===== src/rtl/alarm_pkg.sv =====
// Shared key codes, digit limits and state encoding
// for the alarm time setter slice.
package alarm_pkg;

    localparam logic [3:0] KEY_SET      = 4'hA;
    localparam logic [3:0] KEY_CANCEL   = 4'hB;
    localparam logic [3:0] DIGIT_MAX    = 4'd9;
    localparam logic [3:0] H10_MAX      = 4'd2;
    localparam logic [3:0] H1_MAX_AT_20 = 4'd3;
    localparam logic [3:0] M10_MAX      = 4'd5;

    typedef enum logic [1:0] {
        ST_IDLE    = 2'd0,
        ST_EDIT    = 2'd1,
        ST_ARMED   = 2'd2,
        ST_RINGING = 2'd3
    } state_t;

    // {alarm_en, editing, ring} as seen while sitting in a state
    function automatic logic [2:0] st_flags(input state_t s);
        logic [2:0] f;
        f = 3'b000;
        unique case (s)
            ST_IDLE:    f = 3'b000;
            ST_EDIT:    f = 3'b010;
            ST_ARMED:   f = 3'b100;
            ST_RINGING: f = 3'b101;
        endcase
        return f;
    endfunction

endpackage


===== src/rtl/alarm_digit_validator.sv =====
// Range check for one keyed digit at the current edit position,
// plus the H1 fix-up needed when H10 becomes 2.
module alarm_digit_validator
    import alarm_pkg::*;
(
    input  logic [1:0] EDIT_POS,
    input  logic [3:0] DIGIT,
    input  logic [3:0] SH_H10,
    input  logic [3:0] SH_H1,
    output logic       VALID,
    output logic       H1_CLR
);

    always_comb begin
        VALID  = 1'b0;
        H1_CLR = 1'b0;
        unique case (EDIT_POS)
            2'd0: begin
                VALID  = (DIGIT <= H10_MAX);
                H1_CLR = (DIGIT == H10_MAX) && (SH_H1 > H1_MAX_AT_20);
            end
            2'd1: begin
                if (SH_H10 == H10_MAX)
                    VALID = (DIGIT <= H1_MAX_AT_20);
                else
                    VALID = (DIGIT <= DIGIT_MAX);
            end
            2'd2: VALID = (DIGIT <= M10_MAX);
            2'd3: VALID = (DIGIT <= DIGIT_MAX);
        endcase
    end

endmodule


===== src/rtl/alarm_time_setter.sv =====
// Keypad editor for the HH:MM alarm, commit registers,
// and ring request on a match with the running clock.
module alarm_time_setter
    import alarm_pkg::*;
#(
    parameter logic [31:0] RING_CYCLES  = 32'd50_000_000,
    parameter logic [31:0] EDIT_TIMEOUT = 32'd500_000_000
) (
    input  logic       CLK,
    input  logic       RESETN,
    input  logic       KEY_VALID,
    input  logic [3:0] KEY_CODE,
    input  logic [3:0] T_H10,
    input  logic [3:0] T_H1,
    input  logic [3:0] T_M10,
    input  logic [3:0] T_M1,
    input  logic [3:0] T_S10,
    input  logic [3:0] T_S1,
    output logic [3:0] A_H10,
    output logic [3:0] A_H1,
    output logic [3:0] A_M10,
    output logic [3:0] A_M1,
    output logic       ALARM_EN,
    output logic       EDITING,
    output logic [1:0] EDIT_POS,
    output logic       ERR,
    output logic       RING
);

    state_t      state;
    state_t      ret_state;
    logic [3:0]  shadow [4];
    logic [31:0] edit_cnt;
    logic [31:0] ring_cnt;
    logic        match_prev;
    logic        match;
    logic        is_digit;
    logic        dig_ok;
    logic        h1_clr;

    assign match = (T_H10 == A_H10) && (T_H1 == A_H1) &&
                   (T_M10 == A_M10) && (T_M1 == A_M1) &&
                   (T_S10 == 4'd0) && (T_S1 == 4'd0);

    assign is_digit = (KEY_CODE <= DIGIT_MAX);

    alarm_digit_validator u_val (
        .EDIT_POS (EDIT_POS),
        .DIGIT    (KEY_CODE),
        .SH_H10   (shadow[0]),
        .SH_H1    (shadow[1]),
        .VALID    (dig_ok),
        .H1_CLR   (h1_clr)
    );

    always_ff @(posedge CLK) begin
        if (!RESETN) begin
            state      <= ST_IDLE;
            ret_state  <= ST_IDLE;
            A_H10      <= '0;
            A_H1       <= '0;
            A_M10      <= '0;
            A_M1       <= '0;
            shadow     <= '{default: '0};
            EDIT_POS   <= '0;
            edit_cnt   <= '0;
            ring_cnt   <= '0;
            match_prev <= 1'b0;
            ERR        <= 1'b0;
            {ALARM_EN, EDITING, RING} <= 3'b000;
        end else begin
            ERR        <= 1'b0;
            match_prev <= match;
            unique case (state)
                ST_IDLE, ST_ARMED: begin
                    if (KEY_VALID && KEY_CODE == KEY_SET) begin
                        state     <= ST_EDIT;
                        ret_state <= state;
                        shadow    <= '{A_H10, A_H1, A_M10, A_M1};
                        EDIT_POS  <= 2'd0;
                        edit_cnt  <= EDIT_TIMEOUT - 32'd1;
                        {ALARM_EN, EDITING, RING} <= st_flags(ST_EDIT);
                    end else if (state == ST_ARMED) begin
                        // a key strobe masks a coincident match edge
                        if (KEY_VALID) begin
                            if (KEY_CODE == KEY_CANCEL) begin
                                state <= ST_IDLE;
                                {ALARM_EN, EDITING, RING} <= st_flags(ST_IDLE);
                            end
                        end else if (match && !match_prev) begin
                            state    <= ST_RINGING;
                            ring_cnt <= RING_CYCLES - 32'd1;
                            {ALARM_EN, EDITING, RING} <= st_flags(ST_RINGING);
                        end
                    end
                end
                ST_EDIT: begin
                    if (KEY_VALID) begin
                        edit_cnt <= EDIT_TIMEOUT - 32'd1;
                        if (is_digit) begin
                            if (!dig_ok) begin
                                ERR <= 1'b1;
                            end else if (EDIT_POS == 2'd3) begin
                                A_H10    <= shadow[0];
                                A_H1     <= shadow[1];
                                A_M10    <= shadow[2];
                                A_M1     <= KEY_CODE;
                                state    <= ST_ARMED;
                                EDIT_POS <= 2'd0;
                                {ALARM_EN, EDITING, RING} <= st_flags(ST_ARMED);
                            end else begin
                                shadow[EDIT_POS] <= KEY_CODE;
                                if (h1_clr)
                                    shadow[1] <= 4'd0;
                                EDIT_POS <= EDIT_POS + 2'd1;
                            end
                        end else if (KEY_CODE == KEY_CANCEL) begin
                            state    <= ret_state;
                            EDIT_POS <= 2'd0;
                            {ALARM_EN, EDITING, RING} <= st_flags(ret_state);
                        end
                    end else if (edit_cnt == 32'd0) begin
                        state    <= ret_state;
                        EDIT_POS <= 2'd0;
                        {ALARM_EN, EDITING, RING} <= st_flags(ret_state);
                    end else begin
                        edit_cnt <= edit_cnt - 32'd1;
                    end
                end
                ST_RINGING: begin
                    if (KEY_VALID || ring_cnt == 32'd0) begin
                        state <= ST_ARMED;
                        {ALARM_EN, EDITING, RING} <= st_flags(ST_ARMED);
                    end else begin
                        ring_cnt <= ring_cnt - 32'd1;
                    end
                end
            endcase
        end
    end

endmodule

===== config.mk =====
export PLATFORM = ihp-sg13g2
export DESIGN_NAME = alarm_time_setter
export DESIGN_NICKNAME = d
export VERILOG_FILES = /design/src/rtl/alarm_pkg.sv /design/src/rtl/alarm_digit_validator.sv /design/src/rtl/alarm_time_setter.sv
export SDC_FILE = /design/constraint.sdc
export NUM_CORES = 1
export LEC_CHECK = 0
export BUFFER_PORTS_ARGS = -buffer_cell sg13g2_buf_2
export CAP_MARGIN = 15
export CORE_MARGIN = 35
export CORE_UTILIZATION = 35
export DETAILED_ROUTE_END_ITERATION = 10
export SLEW_MARGIN = 20
export SYNTH_ARGS = -nofsm -noshare
export SYNTH_HDL_FRONTEND = slang
export SYNTH_SLANG_ARGS = --single-unit

===== constraint.sdc =====
create_clock -name CLK -period 3.29 [get_ports CLK]
set_input_delay 0.8225 -clock CLK [delete_from_list [all_inputs] [get_ports CLK]]
set_output_delay 0.8225 -clock CLK [all_outputs]
set_load 0.01 [all_outputs]

==> impl_metrics.yaml, run 1 <==
synthesis:
  syn_inst: 751
  synth_xor_area_frac: 0.02414
  ys_warn_count: 1
  avgSynthCellArea_sq_um: 14.41
  ys_ff_latch: 102
  synth_seq_area_share: 0.4617
  ys.flop_type: "dfrbpq_1"
  synth_compound_area_frac: 0.1991
  synth.distinct_cells: 32
  synth_comb_area_leader: "simple AND/OR/NAND/NOR gates"
  synth-simple-area-share: 0.2473
  syn_area_sq_mm: 0.01082
  synthMuxAreaShare: 0.001677
die:
  core_sq_mm: 0.02988
  num_tap_cells: 0
  io_pins: 53
  design.die.area_sq_mm: 0.06044
  fp-row-count: 45
  die_h_microns: 245.9
  die_w_microns: 245.9
  start_util: 0.3622
detailed_routing:
  wl_metal3_microns: 8652
  ant_nets: 0
  vias: 5501
  top_layer: "Metal5"
  drt_iter0_markers: 263
  routedLengthmetal2_microns: 12200
  drc: 0
  wl_per_cell_microns: 22.94
  first_pass_iters: 4
  wl_metal4_microns: 493
  via_per_inst: 5.909
  drt_wl_total_microns: 21360
power:
  power_density_mw_per_mm2: 236.0
  peakVddDrop_v: 0.002782
  p_leak_nw: 1115
cts:
  cts_made_buffers: 17
  cts_root_buf: "buf_8"
  cts_setup_buffers: 0
  cts.sink_count: 102
  cts_hold_buffers: 0
  htree_levels: 4
  cts_tree: "built"
  clockBufferDepth: 2
  clk_latency_ns: 0.31
  path_clk_slew_ns: 0.03
  post_cts_resized: 0
cells_and_area:
  nNetsFinal: 954
  diodes: 0
  stdcell_area_sq_mm: 0.01278
  area_delta_synth_final_pct: 18.12
  drive_above_1_share: 0.08271
sta:
  layout_min_cycle_time_ns: 2.241
  finalSetupViolCount: 0
  drv_slew: 0
  tightest_slew_ns: 0.3918
  hold_viol_final: 0
  maxSlewHeadroom: 0.8437
  fin_skew_ns: 0.01067
  rsz0062_at_grt: "false"
  setup_tns_ns: 0
  fin_crit_sh: 0.6812
  fmax_mhz: 446.2
  fin_hold_ws_ns: 0.2841
  drv_fanout: 1
global_routing:
  grt_usage: 0.04688
  overflow: 0
  grt_pass1_wl_microns: 33700
  grt_max_degree: 17
  grt_pass1_vias: 5406
  antenna_found_initial: 0
setup_path:
  crit_path_cell_trace: "nor4_2 > nand4_1 > nor4_2 > a21o_1 > buf_1 > buf_1 > o21ai_1 > a221oi_1"
  worstPathMaxFanout: 8
  crit_slowest_cell: "nand4_1"
  critPathKind: "reg -> reg"
  critPathArrivalTime_ns: 2.40
  cp-end-kind: "register"
  cpPeakStageDelay_ns: 0.40
  r2r_slack_ns: 1.05
  cp_data_required_time_ns: 3.45
  cp-start-kind: "register"
place:
  gp_congestion: 0.4579
  placedInstanceArea_sq_mm: 0.01198
  numPortBuffers: 52
  dp_hpwl_microns: 16490
status:
  violations: "fanout limit"
  status: "finished, violations left"
hold_path:
  worstHoldPathType: "reg -> reg"
flow_run:
  cap_violations: 0
[state kept, by name, indices dropped and copies added, names as in the netlist, 4 cells and up]
name,flops
A_M10,4
A_M1,4
edit_cnt,32
A_H10,4
shadow,12
ring_cnt,32
A_H1,4
[where the power goes]
group	total, mW	internal, mW	switching, mW
registers	1.71	1.70	0.00905
clock network	1.12	0.738	0.379
logic	0.189	0.0639	0.125
total	3.02	2.50	0.513
[cells in the mapped netlist, types with 10 or more instances]
master | n | share of area
nor4_1 | 19 | 0.019
nor2_1 | 87 | 0.058
nor3_1 | 37 | 0.031
buf_2 | 10 | 0.0084
nand3_1 | 18 | 0.015
dfrbpq_1 | 102 | 0.46
nand2b_1 | 16 | 0.013
a21oi_1 | 105 | 0.088
a22oi_1 | 10 | 0.010
nand2_1 | 47 | 0.032
inv_1 | 56 | 0.028
xor2_1 | 13 | 0.017
or2_1 | 15 | 0.013
and2_1 | 13 | 0.011
buf_1 | 35 | 0.023
o21ai_1 | 92 | 0.077
[layout make-up]
class,instances,area (sq um)
Fill cell,1885,17100
Sequential cell,102,4997
Clock buffer,17,749.3
Tie cell,102,740.3
Multi-Input combinational cell,543,5111
Inverter,56,304.8
Clock inverter,10,54.43
Timing Repair Buffer,101,827.4
[final timing paths]
| path | start | endpoint | cells past startpoint |
|---|---|---|---|
| worst max-delay path | edit_cnt[0] | edit_cnt[14] | 8 |
| worst min-delay path | edit_cnt[31] | edit_cnt[31] | 1 |
| worst max register to register | edit_cnt[0] | edit_cnt[14] | 8 |
| worst min register to register | edit_cnt[31] | edit_cnt[31] | 1 |
[logic make-up after synthesis]
kind of cell	after synthesis
AND/OR/NAND/NOR	298
AO/OA/AOI/OAI	226
buffers and inverters	105
flip-flops	102
XOR/XNOR	18
multiplexers	1
other	1
[cells in the final DEF (no fill, tap or decap), types with 10 or more instances in the layout]
cell / Yosys / layout
xor2_1: 13 / 13
a21oi_1: 105 / 105
a22oi_1: 10 / 10
o21ai_1: 92 / 92
tiehi: 1 / 102
nor3_1: 37 / 37
buf_1: 35 / 49
or2_1: 15 / 15
nor2_1: 87 / 87
and2_1: 13 / 13
buf_16: 0 / 16
dfrbpq_1: 102 / 102
inv_1: 56 / 66
buf_2: 10 / 52
nor4_1: 19 / 19
nand3_1: 18 / 18
nand2_1: 47 / 47
nand2b_1: 16 / 16
[critical path: cells and delay by family (launching register included)]
family                 cells  cell delay (ns)
AND/OR/NAND/NOR            3             0.99
AO/OA/AOI/OAI              3             0.49
buffers and inverters      2             0.38
flip-flops                 1             0.23
[per-stage QoR]
stage	setup slack [ns]	util	std cells	power, mW
3_3_place_gp	0.8116	0.4009	904	1.912
5_1_grt	0.7946	0.4278	931	3.114
2_1_floorplan	1.251	-	852	1.869
3_5_place_dp	0.7516	0.4009	904	1.912
4_1_cts	1.041	0.4278	931	3.041
6_report	1.049	0.4278	931	3.018
[routing by layer]
metal   vias to the layer above  track usage
Metal2                     2469       0.1227
Metal5                        -            0
Metal4                        4            0
Metal3                      104      0.07022
Metal1                     2924            -
Note: power is estimated with default switching activity, not from simulation.
==> run 2, diff against run 1 <==
--- a/config.mk
+++ b/config.mk
@@ -5,6 +5,7 @@
 export SDC_FILE = /design/constraint.sdc
 export NUM_CORES = 1
 export LEC_CHECK = 0
+export ABC_AREA = 1
 export BUFFER_PORTS_ARGS = -buffer_cell sg13g2_buf_2
 export CAP_MARGIN = 15
 export CORE_MARGIN = 35
==> constraint.sdc (replaced) <==
create_clock -name CLK -period 2.11 [get_ports CLK]
set_input_delay 0.5275 -clock CLK [delete_from_list [all_inputs] [get_ports CLK]]
set_output_delay 0.5275 -clock CLK [all_outputs]
set_load 0.01 [all_outputs]
==> run 2 against run 1 <==
The run ends with fanout limit, setup timing unresolved. Count of clock-buffer cells in the layout rose by 5. Critical path depth rose by 11. Non-clock buffer count rose by 71. Die area rose by 0.55%. Critical endpoint is now ring_cnt[22].
==> impl_metrics.yaml, run 2 <==
power:
  seqPwrFrac: 0.527
  power_density_mw_per_mm2: 370.7
  pwr-share-comb: 0.135
  p_clk_frac: 0.338
  p_switching_mw: 1.058
  p_leak_nw: 1055
  p_sw_frac: 0.2019
  power.internal_mw: 4.183
  peakVddDrop_v: 0.01242
  p_total_mw: 5.242
cts:
  cts_hold_buffers: 0
  path_clk_slew_ns: 0.03
  clk_latency_ns: 0.31
  cts_root_buf: "buf_8"
  clockBufferDepth: 2
  cts.sink_count: 102
  cts_tree: "built"
  cts_made_buffers: 17
  htree_levels: 4
synthesis:
  synthTopCellsByCount: "nand2_1 (119), inv_1 (111), dfrbpq_1 (102), a21oi_1 (93), o21ai_1 (71)"
  avgSynthCellArea_sq_um: 13.82
  synth_top_area_cell: "dfrbpq_1"
  syn_inst: 789
  ys_warn_count: 1
  yosys-top-cells-area: "dfrbpq_1 (46%), nand2_1 (7.9%), a21oi_1 (7.7%)"
  synth.distinct_cells: 33
  synth_seq_area_share: 0.4582
  ys.flop_type: "dfrbpq_1"
  ys_ff_latch: 102
  synth_top_cell_area_share: 0.4582
  syn_area_sq_mm: 0.01091
  yosysMostFrequentCell: "nand2_1"
detailed_routing:
  wl_per_cell_microns: 20.57
  drt_wl_total_microns: 21780
  ant_nets: 0
  drt_iter0_markers: 192
  wl_metal3_microns: 10180
  vias: 5564
  via_per_inst: 5.254
  first_pass_iters: 4
  drc: 0
  routedLengthmetal2_microns: 11210
  wl_metal4_microns: 392
cells_and_area:
  diodes: 0
  drive_above_1_share: 0.2191
  final_cells: 1059
  stdcell_area_sq_mm: 0.01414
  reg.largest.list: "edit_cnt (32), ring_cnt (32), shadow (12)"
  final_util: 0.4719
  layout_commonest_cell: "inv_1"
  area_delta_synth_final_pct: 29.65
  nNetsFinal: 1077
  final_cell_mix: "inv_1 (118), tiehi (102), dfrbpq_1 (98), buf_1 (94), nand2_1 (76)"
sta:
  layout_min_cycle_time_ns: 2.213
  fin_crit_sh: 1.049
  drv_slew: 0
  postLayoutSetupSlackWorst_ns: -0.1025
  maxSlewHeadroom: 0.8489
  fmax_mhz: 452.0
  hold_viol_final: 0
  fin_hold_ws_ns: 0.2860
  fin_skew_ns: 0.01319
  tightest_slew_ns: 0.3788
  drv_fanout: 1
  finalSetupViolCount: 49
  setup_tns_ns: -2.625
  rsz0062_at_grt: "true"
global_routing:
  antenna_found_initial: 0
  grt_max_degree: 17
  grt_pass1_wl_microns: 34260
  grt_pass1_vias: 5755
  grt_usage: 0.04688
  overflow: 0
place:
  dp_cells: 1007
  place_ws_ns: -0.07326
  dp_hpwl_microns: 16580
  numPortBuffers: 52
  gp_congestion: 0.5616
  placedInstanceArea_sq_mm: 0.01276
die:
  io_pins: 53
  num_tap_cells: 0
  design.die.area_sq_mm: 0.06077
  start_util: 0.3640
  fp-row-count: 45
  core_sq_mm: 0.02996
  die_w_microns: 246.5
  die_h_microns: 246.5
status:
  status: "finished, violations left"
  violations: "fanout limit, setup timing"
setup_path:
  critPathKind: "reg -> reg"
  cp-start-kind: "register"
  reg2reg_depth: 19
  cp-end-kind: "register"
  critPathArrivalTime_ns: 2.40
  cp_data_required_time_ns: 2.30
  worstPathMaxFanout: 6
flow_run:
  cap_violations: 0
hold_path:
  worstHoldPathType: "reg -> reg"
  min_path_cells: 2
[run 2: per-layer routing]
| layer | GRT usage | vias to the layer above | share of wire |
|---|---|---|---|
| Metal2 | 0.1064 | 2399 | 0.51 |
| Metal5 | 0 | - | 0 |
| Metal1 | - | 3098 | - |
| Metal4 | 0 | 0 | 0.018 |
| Metal3 | 0.08297 | 67 | 0.47 |
[run 2: timing repair]
item | CTS | global route
pin swaps | 12 | 15
endpoints found under the hold margin | 0 | 0
setup endpoints to repair | 45 | 69
gates resized for setup | 26 | 44
setup buffers | 13 | 8
[run 2: cell type report]
class	count	area, sq um
fillers	1829	15830
multi-input cells	538	5244
flip-flops and latches	102	5004
repair buffers	172	1684
clock buffers	22	785.6
tie cells	102	740.3
inverters	113	627.8
clock inverters	10	54.43
[run 2: worst max-delay path, cell delays in order, from the launching register on]
cell      delay [ns]
dfrbpq_2        0.19
nor2_2          0.06
nand3_1         0.12
nor3_2          0.15
nand4_1         0.14
buf_2           0.12
nor3_2          0.09
nand4_1         0.16
nor3_2          0.11
nand4_1         0.12
buf_2           0.12
nor3_2          0.08
nand3_1         0.13
nand2_2         0.06
nand2_2         0.06
nand2_2         0.10
inv_4           0.08
buf_8           0.09
o21ai_1         0.08
nor2b_1         0.04
[run 2: power by group through the flow]
| stage | logic (mW) | clock network [mW] | registers (mW) |
|---|---|---|---|
| 6_report | 0.707 | 1.77 | 2.76 |
| 2_1_floorplan | 0.463 | 0 | 2.78 |
| 3_3_place_gp | 0.623 | 0 | 2.78 |
| 4_1_cts | 0.667 | 1.82 | 2.76 |
| 5_1_grt | 0.793 | 1.88 | 2.77 |
| 3_5_place_dp | 0.627 | 0 | 2.79 |
[run 2: path summary, 6_finish.rpt]
kind	start	to	slack (ns)
max	ring_cnt[3]	ring_cnt[22]	-0.10
min	ret_state[0]	ret_state[0]	0.29
max reg2reg	ring_cnt[3]	ring_cnt[22]	-0.10
min reg2reg	ret_state[0]	ret_state[0]	0.29
[run 2: cells by family after synthesis]
family	count (synthesis)	share of synthesized area
other	1	0.0006655
AND/OR/NAND/NOR	324	0.2519
XOR/XNOR	16	0.02130
flip-flops	102	0.4582
AO/OA/AOI/OAI	198	0.1760
buffers and inverters	148	0.09200
==> run 3, diff against run 2 <==
--- a/config.mk
+++ b/config.mk
@@ -5,7 +5,7 @@
 export SDC_FILE = /design/constraint.sdc
 export NUM_CORES = 1
 export LEC_CHECK = 0
-export ABC_AREA = 1
+export ABC_AREA = 0
 export BUFFER_PORTS_ARGS = -buffer_cell sg13g2_buf_2
 export CAP_MARGIN = 15
 export CORE_MARGIN = 35
==> run 3 against run 2 <==
The run ends with fanout limit unresolved. Register-to-register slack improved by 0.38 ns. Clock power decreased by 2%. Via count decreased by 2.1%. Utilization decreased by 3.9 points. Critical path type unchanged. Largest cell class unchanged. Largest power group unchanged.
==> impl_metrics.yaml, run 3 (synthesis results as in run 1) <==
status:
  status: "finished, violations left"
  violations: "fanout limit"
power:
  p_leak_nw: 1106
  peakVddDrop_v: 0.01442
  power_density_mw_per_mm2: 363.1
sta:
  layout_min_cycle_time_ns: 1.828
  maxSlewHeadroom: 0.8341
  finalSetupViolCount: 0
  tightest_slew_ns: 0.4160
  fin_crit_sh: 0.8664
  hold_viol_final: 0
  drv_fanout: 1
  drv_slew: 0
  fmax_mhz: 547.0
  rsz0062_at_grt: "false"
  fin_skew_ns: 0.01289
  setup_tns_ns: 0
cells_and_area:
  final_cell_mix: "a21oi_1 (105), dfrbpq_1 (102), tiehi (102), o21ai_1 (92), nor2_1 (87)"
  final_cells: 950
  fill_cells: 1890
  diodes: 0
  layout_commonest_cell: "a21oi_1"
  nNetsFinal: 973
  area_delta_synth_final_pct: 19.61
  drive_above_1_share: 0.09158
  reg.largest.list: "edit_cnt (32), ring_cnt (32), shadow (12)"
detailed_routing:
  drt_wl_total_microns: 21460
  wl_per_cell_microns: 22.59
  drc: 0
  vias: 5447
  first_pass_iters: 4
  ant_nets: 0
  drt_iter0_markers: 239
  via_per_inst: 5.734
setup_path:
  critPathArrivalTime_ns: 2.00
  path_buf_inv: 2
  cp-end-kind: "register"
  worstPathMaxFanout: 7
  critPathKind: "reg -> reg"
  crit_path_cell_trace: "nor4_1 > nand2b_1 > buf_1 > nor3_1 > a21oi_1 > buf_1 > nand3_1 > o21ai_1 > a21oi_1"
  cp-start-kind: "register"
  crit_slowest_cell: "nor4_1"
  cpPeakStageDelay_ns: 0.29
  cp_data_required_time_ns: 2.28
  crit_family: "simple AND/OR/NAND/NOR gates"
die:
  core_sq_mm: 0.02988
  design.die.area_sq_mm: 0.06044
  io_pins: 53
  start_util: 0.3622
  fp-row-count: 45
  num_tap_cells: 0
  die_w_microns: 245.9
  die_h_microns: 245.9
cts:
  clockBufferDepth: 2
  cts_made_buffers: 17
  post_cts_resized: 0
  cts_root_buf: "buf_8"
  cts_hold_buffers: 0
  path_clk_slew_ns: 0.03
  clk_latency_ns: 0.31
  cts_tree: "built"
  cts_setup_buffers: 0
  htree_levels: 4
  cts.sink_count: 102
global_routing:
  grt_pass1_wl_microns: 33860
  antenna_found_initial: 0
  grt_pass1_vias: 5468
  grt_max_degree: 17
  grt_usage: 0.04692
  overflow: 0
place:
  dp_cells: 923
  dp_hpwl_microns: 16860
  numPortBuffers: 52
  gp_congestion: 0.4579
flow_run:
  cap_violations: 0
hold_path:
  worstHoldPathType: "reg -> reg"
[run 3: worst register-to-register path, stage delays in order, from the launching register on]
cell and delay [ns]:
dfrbpq_1 0.21, nor4_1 0.29, nand2b_1 0.16, buf_1 0.14
nor3_1 0.26, a21oi_1 0.24, buf_1 0.19, nand3_1 0.08
o21ai_1 0.05, a21oi_1 0.08
[run 3: worst paths after layout]
kind	slack, ns	depth (start not counted)	to	from
min reg2reg	0.28	1	ret_state[0]	ret_state[0]
max	0.28	9	edit_cnt[2]	edit_cnt[7]
max reg2reg	0.28	9	edit_cnt[2]	edit_cnt[7]
min	0.28	1	ret_state[0]	ret_state[0]
[run 3: cell type report]
type | instances | area [sq um] | area share
flip-flops and latches | 102 | 4997 | 0.3860
multi-input cells | 543 | 5111 | 0.3948
repair buffers | 120 | 988.8 | 0.07638
clock inverters | 10 | 54.43 | 0.004205
clock buffers | 17 | 749.3 | 0.05788
inverters | 56 | 304.8 | 0.02355
tie cells | 102 | 740.3 | 0.05718
[run 3: power by group]
group          switching (mW)  internal [mW]
logic                   0.198          0.108
clock network           0.577           1.15
registers              0.0137           2.65
[run 3: routing by layer]
metal	global-route usage	routed length, microns	vias to the layer above
Metal3	0.07223	8562	66
Metal4	0	447	0
Metal2	0.1204	12450	2419
Metal5	0	0	-
Metal1	-	-	2962
[run 3: stage by stage]
| stage | total power [mW] | worst slack [ns] | instance area, sq um | utilization | hold slack (ns) |
|---|---|---|---|---|---|
| 2_1_floorplan | 2.914 | 0.3657 | 11560 | - | 0.2539 |
| 3_3_place_gp | 2.990 | 0.1574 | 12140 | 0.4063 | 0.2713 |
| 3_5_place_dp | 2.993 | 0.1093 | 12140 | 0.4063 | 0.2730 |
| 4_1_cts | 4.745 | 0.2561 | 12950 | 0.4332 | 0.2821 |
| 5_1_grt | 4.865 | 0.04409 | 12950 | 0.4332 | 0.2917 |
| 6_report | 4.701 | 0.2818 | 12950 | 0.4332 | 0.2778 |
